File: config.mk
export PLATFORM = asap7
export DESIGN_NAME = pc_gen_unit_flat
export DESIGN_NICKNAME = d
export VERILOG_FILES = /design/src/rtl/pc_gen_unit_pkg.sv /design/src/rtl/pc_gen_unit_if.sv /design/src/rtl/pc_gen_unit_next_sel.sv /design/src/rtl/pc_gen_unit.sv /design/src/flat_wrapper.sv
export SDC_FILE = /design/constraint.sdc
export NUM_CORES = 1
export LEC_CHECK = 0
export ABC_AREA = 1
export BUFFER_PORTS_ARGS = -buffer_cell BUFx2_ASAP7_75t_R
export CORE_MARGIN = 1
export CORE_UTILIZATION = 50
export CORNER = TC
export DETAILED_ROUTE_END_ITERATION = 10
export PLACE_DENSITY = 0.71
export SYNTH_ARGS = -nofsm -noshare
export SYNTH_HDL_FRONTEND = slang
export SYNTH_SLANG_ARGS = --single-unit
File: constraint.sdc
# times in ps, capacitances in fF
create_clock -name clock -period 765 [get_ports clock]
set_clock_uncertainty 10 [all_clocks]
set_input_delay 0 -clock clock [delete_from_list [all_inputs] [get_ports clock]]
set_output_delay 0 -clock clock [all_outputs]
set_load 5 [all_outputs]
File: src/rtl/pc_gen_unit_pkg.sv
// Shared definitions for the fetch program-counter generator: state encoding,
// redirect-kind constants and a constant-evaluable log2 helper.
package pc_gen_unit_pkg;

    typedef enum logic [1:0] {
        ST_BOOT = 2'd0,
        ST_RUN  = 2'd1,
        ST_HALT = 2'd2
    } pc_state_e;

    localparam logic KIND_BRANCH = 1'b0;
    localparam logic KIND_TRAP   = 1'b1;

    function automatic int clog2(input int value);
        int r;
        r = 0;
        while ((1 << r) < value) r++;
        return r;
    endfunction

endpackage

File: src/rtl/pc_gen_unit_if.sv
// Fetch-side bundle of the PC generator: hazard/handshake inputs, redirects,
// halt control and the registered fetch request.
// Handshake: a fetch of pc_out happens on a rising edge where fetch_valid,
// fetch_ready and pc_write are all 1; fetch_valid never waits on fetch_ready.
interface pc_gen_if #(
    parameter int XLEN = 64
);
    logic            pc_write;
    logic            fetch_ready;
    logic            branch_taken;
    logic [XLEN-1:0] branch_target;
    logic            trap_valid;
    logic [XLEN-1:0] trap_vector;
    logic            halt_req;
    logic            resume;
    logic [XLEN-1:0] pc_out;
    logic            fetch_valid;
    logic            misaligned;
    logic            halted;

    modport master (
        output pc_write, fetch_ready, branch_taken, branch_target,
               trap_valid, trap_vector, halt_req, resume,
        input  pc_out, fetch_valid, misaligned, halted
    );

    modport slave (
        input  pc_write, fetch_ready, branch_taken, branch_target,
               trap_valid, trap_vector, halt_req, resume,
        output pc_out, fetch_valid, misaligned, halted
    );
endinterface

File: src/rtl/pc_gen_unit_next_sel.sv
// Next-PC priority mux: trap > pending redirect > branch > sequential increment.
module pc_next_sel #(
    parameter int XLEN       = 64,
    parameter int INST_BYTES = 4
) (
    input  logic [XLEN-1:0] i_pc,
    input  logic            i_trap_valid,
    input  logic [XLEN-1:0] i_trap_vector,
    input  logic            i_pend_valid,
    input  logic [XLEN-1:0] i_pend_addr,
    input  logic            i_branch_taken,
    input  logic [XLEN-1:0] i_branch_target,
    output logic [XLEN-1:0] o_next_pc,
    output logic            o_used_pend
);
    logic [XLEN-1:0] w_seq_pc;

    // Wraps modulo 2^XLEN by construction.
    assign w_seq_pc = i_pc + XLEN'(INST_BYTES);

    always_comb begin
        o_next_pc   = w_seq_pc;
        o_used_pend = 1'b0;
        if (i_trap_valid) begin
            o_next_pc = i_trap_vector;
        end else if (i_pend_valid) begin
            o_next_pc   = i_pend_addr;
            o_used_pend = 1'b1;
        end else if (i_branch_taken) begin
            o_next_pc = i_branch_target;
        end
    end
endmodule

File: src/rtl/pc_gen_unit.sv
// IF-stage program counter: boot delay, fetch handshake, one-entry redirect
// buffer across stalls/halts, halt/resume and misalignment flagging.
module pc_gen_unit
    import pc_gen_unit_pkg::*;
#(
    parameter int              XLEN         = 64,
    parameter logic [XLEN-1:0] RESET_VECTOR = '0,
    parameter int              INST_BYTES   = 4,
    parameter int              BOOT_CYCLES  = 2
) (
    input  logic         clock,
    input  logic         reset_n,
    pc_gen_if.slave      bus,
    output pc_state_e    o_dbg_state
);
    localparam int ALIGN = clog2(INST_BYTES);
    localparam int BCW   = (BOOT_CYCLES > 1) ? clog2(BOOT_CYCLES) : 1;
    localparam pc_state_e RESET_STATE = (BOOT_CYCLES == 0) ? ST_RUN : ST_BOOT;

    pc_state_e       r_state;
    logic [XLEN-1:0] r_pc;
    logic [BCW-1:0]  r_boot_cnt;
    logic            r_pend_valid;
    logic            r_pend_kind;
    logic [XLEN-1:0] r_pend_addr;

    logic            w_run, w_mis, w_fetch_valid, w_advance;
    logic            w_pend_trap, w_recover, w_load;
    logic            w_pend_en, w_br_en, w_used_pend, w_keep_branch;
    logic [XLEN-1:0] w_br_tgt, w_next_pc;

    assign w_run         = (r_state == ST_RUN);
    assign w_mis         = |r_pc[ALIGN-1:0];
    assign w_fetch_valid = w_run & ~w_mis;
    assign w_advance     = bus.pc_write & bus.fetch_ready & w_fetch_valid;
    assign w_pend_trap   = r_pend_valid & (r_pend_kind == KIND_TRAP);
    // A misaligned PC can only be escaped through a trap (new or pending).
    assign w_recover     = w_run & w_mis & (bus.trap_valid | w_pend_trap);
    assign w_load        = w_advance | w_recover;
    assign w_pend_en     = r_pend_valid & (~w_mis | w_pend_trap);
    assign w_br_en       = bus.branch_taken & ~w_mis;
    assign w_br_tgt      = bus.branch_target & ~XLEN'(1);
    // A branch that loses the mux to an older pending entry is buffered, not dropped.
    assign w_keep_branch = bus.branch_taken & ~bus.trap_valid & (w_used_pend | w_mis);

    pc_next_sel #(
        .XLEN       (XLEN),
        .INST_BYTES (INST_BYTES)
    ) u_next_sel (
        .i_pc            (r_pc),
        .i_trap_valid    (bus.trap_valid),
        .i_trap_vector   (bus.trap_vector),
        .i_pend_valid    (w_pend_en),
        .i_pend_addr     (r_pend_addr),
        .i_branch_taken  (w_br_en),
        .i_branch_target (w_br_tgt),
        .o_next_pc       (w_next_pc),
        .o_used_pend     (w_used_pend)
    );

    always_ff @(posedge clock or negedge reset_n) begin
        if (!reset_n) begin
            r_state      <= RESET_STATE;
            r_pc         <= RESET_VECTOR;
            r_boot_cnt   <= '0;
            r_pend_valid <= 1'b0;
            r_pend_kind  <= KIND_BRANCH;
            r_pend_addr  <= '0;
        end else begin
            if (w_load) begin
                r_pc <= w_next_pc;
                if (w_keep_branch) begin
                    r_pend_valid <= 1'b1;
                    r_pend_kind  <= KIND_BRANCH;
                    r_pend_addr  <= w_br_tgt;
                end else begin
                    r_pend_valid <= 1'b0;
                end
            end else if (bus.trap_valid) begin
                r_pend_valid <= 1'b1;
                r_pend_kind  <= KIND_TRAP;
                r_pend_addr  <= bus.trap_vector;
            end else if (bus.branch_taken && !w_pend_trap) begin
                r_pend_valid <= 1'b1;
                r_pend_kind  <= KIND_BRANCH;
                r_pend_addr  <= w_br_tgt;
            end

            case (r_state)
                ST_BOOT: begin
                    r_boot_cnt <= r_boot_cnt + 1'b1;
                    if (r_boot_cnt == BCW'(BOOT_CYCLES - 1)) r_state <= ST_RUN;
                end
                ST_RUN: begin
                    if (bus.halt_req) r_state <= ST_HALT;
                end
                ST_HALT: begin
                    if (bus.resume && !bus.halt_req) r_state <= ST_RUN;
                end
                default: r_state <= ST_HALT;
            endcase
        end
    end

    assign bus.pc_out      = r_pc;
    assign bus.fetch_valid = w_fetch_valid;
    assign bus.misaligned  = w_mis;
    assign bus.halted      = (r_state == ST_HALT);
    assign o_dbg_state     = r_state;
endmodule

File: src/flat_wrapper.sv
// flat-port wrapper written by rule: the top's interface ports become plain ports
module pc_gen_unit_flat import pc_gen_unit_pkg::*;
#(
    parameter int              XLEN         = 64,
    parameter logic [XLEN-1:0] RESET_VECTOR = '0,
    parameter int              INST_BYTES   = 4,
    parameter int              BOOT_CYCLES  = 2
)
  (clock, reset_n, o_dbg_state, bus_pc_write, bus_fetch_ready, bus_branch_taken, bus_branch_target, bus_trap_valid, bus_trap_vector, bus_halt_req, bus_resume, bus_pc_out, bus_fetch_valid, bus_misaligned, bus_halted);
  pc_gen_if #(.XLEN(XLEN)) bus_i ();
  input  logic clock;
  input  logic reset_n;
  output pc_state_e o_dbg_state;
  input wire logic [$bits(bus_i.pc_write)-1:0] bus_pc_write;
  input wire logic [$bits(bus_i.fetch_ready)-1:0] bus_fetch_ready;
  input wire logic [$bits(bus_i.branch_taken)-1:0] bus_branch_taken;
  input wire logic [$bits(bus_i.branch_target)-1:0] bus_branch_target;
  input wire logic [$bits(bus_i.trap_valid)-1:0] bus_trap_valid;
  input wire logic [$bits(bus_i.trap_vector)-1:0] bus_trap_vector;
  input wire logic [$bits(bus_i.halt_req)-1:0] bus_halt_req;
  input wire logic [$bits(bus_i.resume)-1:0] bus_resume;
  output wire logic [$bits(bus_i.pc_out)-1:0] bus_pc_out;
  output wire logic [$bits(bus_i.fetch_valid)-1:0] bus_fetch_valid;
  output wire logic [$bits(bus_i.misaligned)-1:0] bus_misaligned;
  output wire logic [$bits(bus_i.halted)-1:0] bus_halted;
  assign bus_i.pc_write = bus_pc_write;
  assign bus_i.fetch_ready = bus_fetch_ready;
  assign bus_i.branch_taken = bus_branch_taken;
  assign bus_i.branch_target = bus_branch_target;
  assign bus_i.trap_valid = bus_trap_valid;
  assign bus_i.trap_vector = bus_trap_vector;
  assign bus_i.halt_req = bus_halt_req;
  assign bus_i.resume = bus_resume;
  assign bus_pc_out = bus_i.pc_out;
  assign bus_fetch_valid = bus_i.fetch_valid;
  assign bus_misaligned = bus_i.misaligned;
  assign bus_halted = bus_i.halted;
  pc_gen_unit #(.XLEN(XLEN), .RESET_VECTOR(RESET_VECTOR), .INST_BYTES(INST_BYTES), .BOOT_CYCLES(BOOT_CYCLES)) u_core (.clock(clock), .reset_n(reset_n), .bus(bus_i), .o_dbg_state(o_dbg_state));
endmodule
==> out/results.ini, run 1 <==
[cells_and_area]
syn2layout_area_growth_pct = 42.26
fin_cells = 2499
multi_input_area_um2 = 103.5
nets = 2491
final_layout_size_suffix_gt1_share_pct = 43.89
regArea_um2 = 50.42
fillCellCount = 1601
n_antenna_cell = 0

[placed_design]
gp_congestion = 0.6172
place_inst = 1813
port_buffers = 203
hpwlAfterDp_um = 3075

[die]
coreArea_um2 = 331.2
die_y_um = 20.38
die_w_um = 20.38
initial_core_util_pct = 51.03
rows = 67
dieArea_um2 = 415.5
ioPinCount = 205

[clocking]
cts_hold_buffers = 370
cts_tree = done
numCtsBuffers = 17
cts_sinks = 133
clk_pin_slew_ps = 15
clockBufferDepth = 2
htreeDepth = 4
cts_root_buf = BUFx4
insertion_delay_ps = 88
post-cts-setup-buffers = 0

[sta]
setup_violations = 0
final-max-slew-violation-count = 0
rsz0062_at_grt = false
min_period_ps = 713.0
relSlewSlack_pct = 13.49
worstMarginPinSlew_ps = 276.8
tns_ps = 0
fin_crit_sh_pct = 93.21
fmax_ghz = 1.402
timing.final.hold_violations = 0

[logic_synthesis]
yosys-top-cells-area = DFFASRHQNx1 (30%), OAI21x1 (16%), NOR2x1 (9.8%)
synth_area_um2 = 169.0
synth-seq-area-share_pct = 29.84
syn_inst = 1420
synth_top_area_share_pct = 29.84
synth_top_area_cell = DFFASRHQNx1
ys.flop_type = DFFASRHQNx1
synthArstFlopShare_pct = 100.0
synth_cell_types = 33
ys_warn_count = 1
ys_ff_latch = 133
synthTopCellsByCount = OAI21x1 (238), NOR2x1 (189), INVx1 (179)
avgSynthCellArea_um2 = 0.1190
synth_most_common_cell = OAI21x1

[worst_hold_path]
hold_path_class = input port to flip-flop

[job]
cap_violations = 0

[global_routing]
grt_util_all_layers_pct = 14.08
grt_max_degree = 85
grt-busiest-layer = M2
grtUsagem3_pct = 29.83
gr-total-overflow = 0
grt_pass1_wl_um = 7391
use_m4_pct = 3.711
grt_pass1_vias = 14540
globalRoutem2Util_pct = 31.80

[detailed_routing]
vias_per_cell = 6.898
wl_m4_um = 713
drt_pass1_iterations = 4
wire_per_inst_um = 2.126
wl_m2_um = 1658
via_count = 17240
routed_wl_um = 5314
drc = 0
m3_length_um = 2778
postRouteAntennaNets = 0
drt-initial-drc-count = 322

[critical_path]
crit_chain = NAND2x2, INVx1, OR3x1, NAND2x2, NOR2x2, INVx2, AOI21x1, BUFx2, OAI21x1, BUFx2
crit_slowest_cell = INVx2
crit_fanout = 48
required_ps = 821
crit_path_end_kind = flip-flop
crit_type = flip-flop to flip-flop
rrSetupSlack_ps = 52
start_kind = flip-flop
crit_arrival_ps = 769
max_stage_delay_ps = 177

[power_and_ir_drop]
p_per_area_nw_per_um2 = 8658
peakVddDrop_mv = 5.085
p_leak_uw = 0.1730

[outcome]
outcome = completed

critical path: cells and delay by family (launching register included):
| kind | cells | cell delay [ps] |
|---|---|---|
| and+or+nand+nor | 4 | 285 |
| AOI/OAI and AO/OA | 2 | 40 |
| DFF | 1 | 77 |
| buffers and inverters | 4 | 250 |
layer usage:
layer / up-vias / part of all wire [%]
M4: 177 / 13
M6: 0 / 0
M7: - / 0
M3: 1486 / 52
M1: 6387 / -
M2: 9187 / 31
M5: 0 / 3.1
cell usage in the layout, fill, tap and decap left out, drive strengths merged:
cell | synthesis | routed
DFFASRHQN | 133 | 133
AOI22 | 6 | 6
OAI22 | 20 | 20
NOR2 | 193 | 193
INV | 183 | 186
OAI21 | 238 | 238
AND3 | 8 | 8
NOR3 | 2 | 2
OR3 | 8 | 8
BUF | 85 | 895
AO32 | 1 | 1
NAND2 | 148 | 148
OA21 | 45 | 45
OA211 | 5 | 5
AO221 | 2 | 2
XOR2 | 5 | 5
AND2 | 70 | 70
AOI221 | 5 | 5
AOI21 | 113 | 113
NAND3 | 2 | 2
AO21 | 145 | 145
AO22 | 2 | 2
TIEHI | 1 | 133
where the power goes:
group	internal [uW]	total [uW]	switching, uW
Clock	121	205	84.8
Combinational	609	1420	810
Sequential	362	457	95.5
Total	1090	2080	990
flip-flops by register name, summed over array words and instances (netlist names):
signal,flops
u_core.r_pend_kind,1
u_core.r_boot_cnt,1
u_core.bus.pc_out,64
u_core.r_pend_valid,1
u_core.r_pend_addr,64
u_core.o_dbg_state,2
cells by family after synthesis:
group           Yosys count  share of synthesized area [%]
xor+xnor                  5                         0.4745
buf+inv                 268                          8.887
simple gates            431                          22.74
compound gates          582                          38.04
other cells               1                        0.02588
flops                   133                          29.84
metrics by stage:
step                worst slack [ps]  instance area, um2  util (%)  hold slack (ps)  power, uW
CTS                            82.07               219.5     66.27           -61.67       1950
finish                         51.98               240.4     72.59            1.179       2081
floorplan                      401.8               174.8         -           -31.16       1421
global route                   40.28               240.4     72.59           0.1501       2142
global placement               129.0               187.6     56.65            14.67       1575
detailed placement             121.8               187.6     56.65            15.17       1587
final timing paths:
kind	startpoint	cells past startpoint	to
worst max-delay path	u_core.bus.pc_out[0]	10	u_core.r_pend_addr[9]
worst min-delay path	bus_branch_target[46]	7	u_core.bus.pc_out[46]
worst max register to register	u_core.bus.pc_out[0]	10	u_core.r_pend_addr[9]
worst min register to register	u_core.r_pend_addr[56]	3	u_core.r_pend_addr[56]
max in group asynchronous	reset_n	6	u_core.bus.pc_out[44]
min in group asynchronous	reset_n	7	u_core.r_pend_addr[15]
cell type report:
| class | instances | share of cell area [%] |
|---|---|---|
| well taps | 134 | 1.625 |
| clock inverters | 3 | 0.09098 |
| repair buffers | 869 | 26.53 |
| inverters | 183 | 3.396 |
| flip-flops and latches | 133 | 20.97 |
| multi-input cells | 1018 | 43.06 |
| clock buffers | 26 | 1.898 |
| tie cells | 133 | 2.420 |
Power figures use the tool's default switching activity.
==> inputs of run 2 (changes only) <==
--- a/config.mk
+++ b/config.mk
@@ -8,10 +8,10 @@
 export ABC_AREA = 1
 export BUFFER_PORTS_ARGS = -buffer_cell BUFx2_ASAP7_75t_R
 export CORE_MARGIN = 1
-export CORE_UTILIZATION = 50
+export CORE_UTILIZATION = 40
 export CORNER = TC
 export DETAILED_ROUTE_END_ITERATION = 10
-export PLACE_DENSITY = 0.71
+export PLACE_DENSITY = 0.61
 export SYNTH_ARGS = -nofsm -noshare
 export SYNTH_HDL_FRONTEND = slang
 export SYNTH_SLANG_ARGS = --single-unit
==> constraint.sdc (replaced) <==
# times in ps, capacitances in fF
create_clock -name clock -period 594 [get_ports clock]
set_clock_uncertainty 10 [all_clocks]
set_input_delay 0 -clock clock [delete_from_list [all_inputs] [get_ports clock]]
set_output_delay 0 -clock clock [all_outputs]
set_load 5 [all_outputs]
==> out/results.ini, run 2 (synthesis gave the netlist of run 1 again) <==
[outcome]
outcome = completed

[power_and_ir_drop]
peakVddDrop_mv = 5.185
p_seq_share_pct = 21.7
p_per_area_nw_per_um2 = 11110
pwr-share-comb_pct = 67.4
switching_share_pct = 47.32
pwr-share-clk_pct = 10.9
power_switching_uw = 1280
p_int_uw = 1424
finalPower_uw = 2704
p_leak_uw = 0.1763

[cells_and_area]
fillCellCount = 2352
multi_input_area_um2 = 103.5
final_common_cell = BUFx2
regArea_um2 = 50.42
postLayoutCoreUtil_pct = 58.59
nets = 2515
final_layout_size_suffix_gt1_share_pct = 44.52
n_antenna_cell = 0
layout_common_cells = BUFx2 (880), OAI21x1 (238), NOR2x1 (189), INVx1 (177), NAND2x1 (145)
syn2layout_area_growth_pct = 44.06
fin_cells = 2542

[detailed_routing]
dr.max_layer_used = M5
drc = 0
via_count = 17040
vias_per_cell = 6.703
routed_wl_um = 5386
wire_per_inst_um = 2.119
wl_m4_um = 599
m3_length_um = 2788
drt_pass1_iterations = 3
wl_m2_um = 1887
postRouteAntennaNets = 0
drt-initial-drc-count = 234

[placed_design]
gp_congestion = 0.5915
hpwlAfterDp_um = 3393
port_buffers = 203
place_inst = 1833

[critical_path]
max_stage_delay_ps = 84
timing.rr.end = u_core.r_pend_addr[28]
crit_slowest_cell = INVx4
crit_path_end = u_core.r_pend_addr[28]
startpoint = u_core.o_dbg_state[0]
required_ps = 665
crit_fanout = 63
r2r_start = u_core.o_dbg_state[0]
start_kind = flip-flop
crit_arrival_ps = 555
crit_chain = INVx4, NAND2x2, NOR2x2, AND3x1, BUFx2, INVx1, NAND2x2, INVx3, AND3x2, NOR2x2, INVx4, OAI21x1, BUFx2
crit_path_end_kind = flip-flop
reg2reg_depth = 13
rrSetupSlack_ps = 109
crit_type = flip-flop to flip-flop

[die]
initial_core_util_pct = 40.67
die_w_um = 22.55
dieArea_um2 = 508.6
coreArea_um2 = 415.5
die_y_um = 22.55
ioPinCount = 205
rows = 75

[clocking]
cts_sinks = 133
clockBufferDepth = 2
cts_hold_buffers = 375
insertion_delay_ps = 90
cts_root_buf = BUFx4
post-cts-setup-buffers = 0
htreeDepth = 4
numCtsBuffers = 17
cts-resized-gates = 0
cts_tree = done
clk_pin_slew_ps = 15

[job]
cap_violations = 0

[sta]
final-max-slew-violation-count = 0
fin_crit_sh_pct = 81.57
fmax_ghz = 2.064
min_period_ps = 484.5
tns_ps = 0
relSlewSlack_pct = 17.76
setup_violations = 0
timing.final.hold_violations = 0
worstMarginPinSlew_ps = 263.2
timing.hold.ws_ps = 3.353
rsz0062_at_grt = false

[global_routing]
gr-total-overflow = 0
grt_max_degree = 97
grt_pass1_vias = 14920
grt_pass1_wl_um = 7837
grt_util_all_layers_pct = 12.32

[worst_hold_path]
hold_path_class = input port to flip-flop

[run 2: cell count changes in the layout (fill, tap and decap cells not counted), sizes merged]
cell / previous run / this run
BUF: 895 / 920
INV: 186 / 188
[run 2: worst min path at each step]
stage | to | slack [ps] | startpoint | depth (start not counted)
after global routing | u_core.r_pend_addr[18] | 0.02 | bus_trap_vector[18] | 8
after global placement | u_core.r_pend_addr[33] | 13 | reset_n | 1
after floorplan | u_core.bus.pc_out[0] | -31 | reset_n | 0
after detailed placement | u_core.r_pend_addr[33] | 13 | reset_n | 1
final | u_core.bus.pc_out[44] | 3 | bus_branch_target[44] | 7
after CTS | u_core.r_pend_addr[51] | -66 | bus_branch_target[51] | 4
[run 2: critical path: cells and delay by family, from the launching register on]
kind                   cells  cell delay (ps)
buffers and inverters      6              193
AO/OA/AOI/OAI              1               24
flip-flops                 1               75
AND/OR/NAND/NOR            6              136
[run 2: routing by layer]
metal	vias to the layer above	track usage, %
M7	-	0
M4	138	3.543
M1	6438	-
M3	1185	26.21
M5	0	2.449
M6	0	0
M2	9278	27.49
[run 2: stage by stage]
stage,instance area [um2],setup WS [ps]
after floorplan,174.8,230.8
after global placement,188.6,149.6
after detailed placement,188.6,146.8
after CTS,221.4,118.2
after global routing,243.4,98.43
final,243.4,109.5
[run 2: cell type report]
type / instances / area share [%]
flip-flops and latches: 133 / 20.71
tie cells: 133 / 2.390
inverters: 183 / 3.354
repair buffers: 893 / 26.97
clock inverters: 5 / 0.1557
well taps: 150 / 1.797
clock buffers: 27 / 2.096
multi-input cells: 1018 / 42.52
[run 2: power by group through the flow]
stage | combinational [uW] | sequential (uW) | clock (uW)
2_1_floorplan | 1260 | 570 | 0
3_3_place_gp | 1450 | 591 | 0
3_5_place_dp | 1460 | 592 | 0
4_1_cts | 1670 | 587 | 295
5_1_grt | 1900 | 595 | 304
6_report | 1820 | 587 | 295
==> inputs of run 3 (changes only) <==
==> constraint.sdc (replaced) <==
# times in ps, capacitances in fF
create_clock -name clock -period 390 [get_ports clock]
set_clock_uncertainty 10 [all_clocks]
set_input_delay 0 -clock clock [delete_from_list [all_inputs] [get_ports clock]]
set_output_delay 0 -clock clock [all_outputs]
set_load 5 [all_outputs]
==> out/results.ini, run 3 (synthesis gave the netlist of run 1 again) <==
[die]
die_y_um = 22.55
dieArea_um2 = 508.6
die_w_um = 22.55
initial_core_util_pct = 40.67
rows = 75
ioPinCount = 205
coreArea_um2 = 415.5

[critical_path]
crit_buf_inv = 4
reg2reg_depth = 9
timing.rr.end = u_core.bus.pc_out[34]
crit_path_end_kind = flip-flop
start_kind = flip-flop
rrSetupSlack_ps = -39
crit_chain = NAND2x2, INVx1, OR3x1, NAND2x2, BUFx24, OAI21x1, BUFx2, OAI22x1, BUFx2
crit_slowest_cell = DFFASRHQNx1
crit_fanout = 65
startpoint = u_core.bus.pc_out[0]
crit_type = flip-flop to flip-flop
critical-path-top-delay-family = buffers and inverters
max_stage_delay_ps = 76
crit_path_end = u_core.bus.pc_out[34]
path_depth = 9
required_ps = 452
r2r_start = u_core.bus.pc_out[0]
crit_arrival_ps = 491

[outcome]
outcome = finished, violations left
violations = setup timing

[sta]
fmax_ghz = 2.333
setup_violations = 26
setup_ws_ps = -38.69
rsz0062_at_grt = false
timing.final.hold_violations = 0
worstMarginPinSlew_ps = 256.3
final-max-slew-violation-count = 0
relSlewSlack_pct = 19.89
fin_crit_sh_pct = 109.9
min_period_ps = 428.7

[placed_design]
hpwlAfterDp_um = 3564
port_buffers = 203
gp_congestion = 0.6005
place_inst = 1862

[power_and_ir_drop]
p_int_uw = 2096
pwr-share-clk_pct = 10.3
p_seq_share_pct = 21.8
p_per_area_nw_per_um2 = 16180
pwr-share-comb_pct = 68.0
power_switching_uw = 1954
switching_share_pct = 48.24
peakVddDrop_mv = 8.867
p_leak_uw = 0.1850

[clocking]
htreeDepth = 4
cts_root_buf = BUFx4
clk_pin_slew_ps = 17
insertion_delay_ps = 97
cts_sinks = 133
numCtsBuffers = 17
cts_tree = done
clockBufferDepth = 2

[cells_and_area]
fillCellCount = 2321
layout_common_cells = BUFx2 (918), OAI21x1 (238), NOR2x1 (186), INVx1 (177)
postLayoutCoreUtil_pct = 60.24
nets = 2587
fin_cells = 2613
final_layout_size_suffix_gt1_share_pct = 46.29
n_antenna_cell = 0
final_common_cell = BUFx2
syn2layout_area_growth_pct = 48.13

[global_routing]
gr-total-overflow = 0
grt_max_degree = 85
grt_pass1_vias = 14860
grt_util_all_layers_pct = 12.29
grt_pass1_wl_um = 7892

[detailed_routing]
wire_per_inst_um = 2.097
drt-initial-drc-count = 193
m3_length_um = 2847
wl_m4_um = 589
drc = 0
vias_per_cell = 6.675
routed_wl_um = 5479
dr.max_layer_used = M5
via_count = 17440
postRouteAntennaNets = 0
drt_pass1_iterations = 4
wl_m2_um = 1911

[worst_hold_path]
worstHoldStart = bus_trap_vector[28]
hold_path_class = input port to flip-flop

[job]
cap_violations = 0

## run 3: changes by cell type in the layout (fill, tap and decap cells not counted), moves of 2 or more
cell    change
BUFx24      +2
BUFx6f      +6
BUFx3      +22
NOR2x2      +3
BUFx2      +38
INVx6       +2
BUFx8       -3
NOR2x1      -3
INVx4       +2
## run 3: through the flow
| step | hold slack, ps | power (uW) | worst slack, ps | setup TNS [ps] | instance area (um2) |
|---|---|---|---|---|---|
| floorplan | -31.16 | 2788 | 26.83 | 0 | 174.8 |
| global placement | 16.98 | 3181 | 16.91 | 0 | 192.3 |
| detailed placement | 17.90 | 3195 | 8.044 | 0 | 192.3 |
| CTS | -64.13 | 3857 | 2.554 | 0 | 224.9 |
| global route | -0.08622 | 4181 | 0.9258 | 0 | 250.3 |
| finish | 1.722 | 4050 | -38.69 | -692.2 | 250.3 |
## run 3: area by class of cell
type                    count  area (um2)  share of cell area [%]
repair buffers            965       72.80                   29.08
clock inverters            10      0.8748                  0.3495
clock buffers              21       4.097                   1.637
tie cells                 133       5.817                   2.324
inverters                 183       8.179                   3.268
well taps                 150       4.374                   1.747
multi-input cells        1018       103.8                   41.45
flip-flops and latches    133       50.42                   20.14
## run 3: power groups by stage
stage | Clock, uW | Sequential, uW | Combinational [uW]
2_1_floorplan | 0 | 868 | 1920
3_3_place_gp | 0 | 888 | 2290
3_5_place_dp | 0 | 889 | 2310
4_1_cts | 415 | 881 | 2560
5_1_grt | 428 | 895 | 2860
6_report | 415 | 883 | 2750
## run 3: how the worst min path moves through the flow
stage	end	slack [ps]	cells after the start
floorplan	u_core.bus.pc_out[0]	-31	0
global placement	u_core.r_pend_addr[0]	17	3
detailed placement	u_core.r_pend_addr[12]	18	3
CTS	u_core.r_pend_addr[51]	-64	4
global route	u_core.r_pend_addr[30]	-0.09	8
finish	u_core.r_pend_addr[28]	2	8
## run 3: metal layers
metal	global-route usage (%)	vias up
M1	-	6581
M2	28.17	9453
M3	26.06	1249
M4	3.330	159
M5	1.974	0
M6	0	0
M7	0	-
## run 3: worst register-to-register path: cells and delay by family (launching register included)
family	cells	stage delay, ps
AOI/OAI and AO/OA	2	122
buffers and inverters	4	113
and+or+nand+nor	3	92
DFF	1	76
## run 3: timing repair
action                                  in CTS  in global routing
setup buffers                                0                  4
endpoints found under the hold margin      229                122
endpoints found under the setup margin       0                 41
gates resized for setup                      0                 10
hold buffers                               379                337
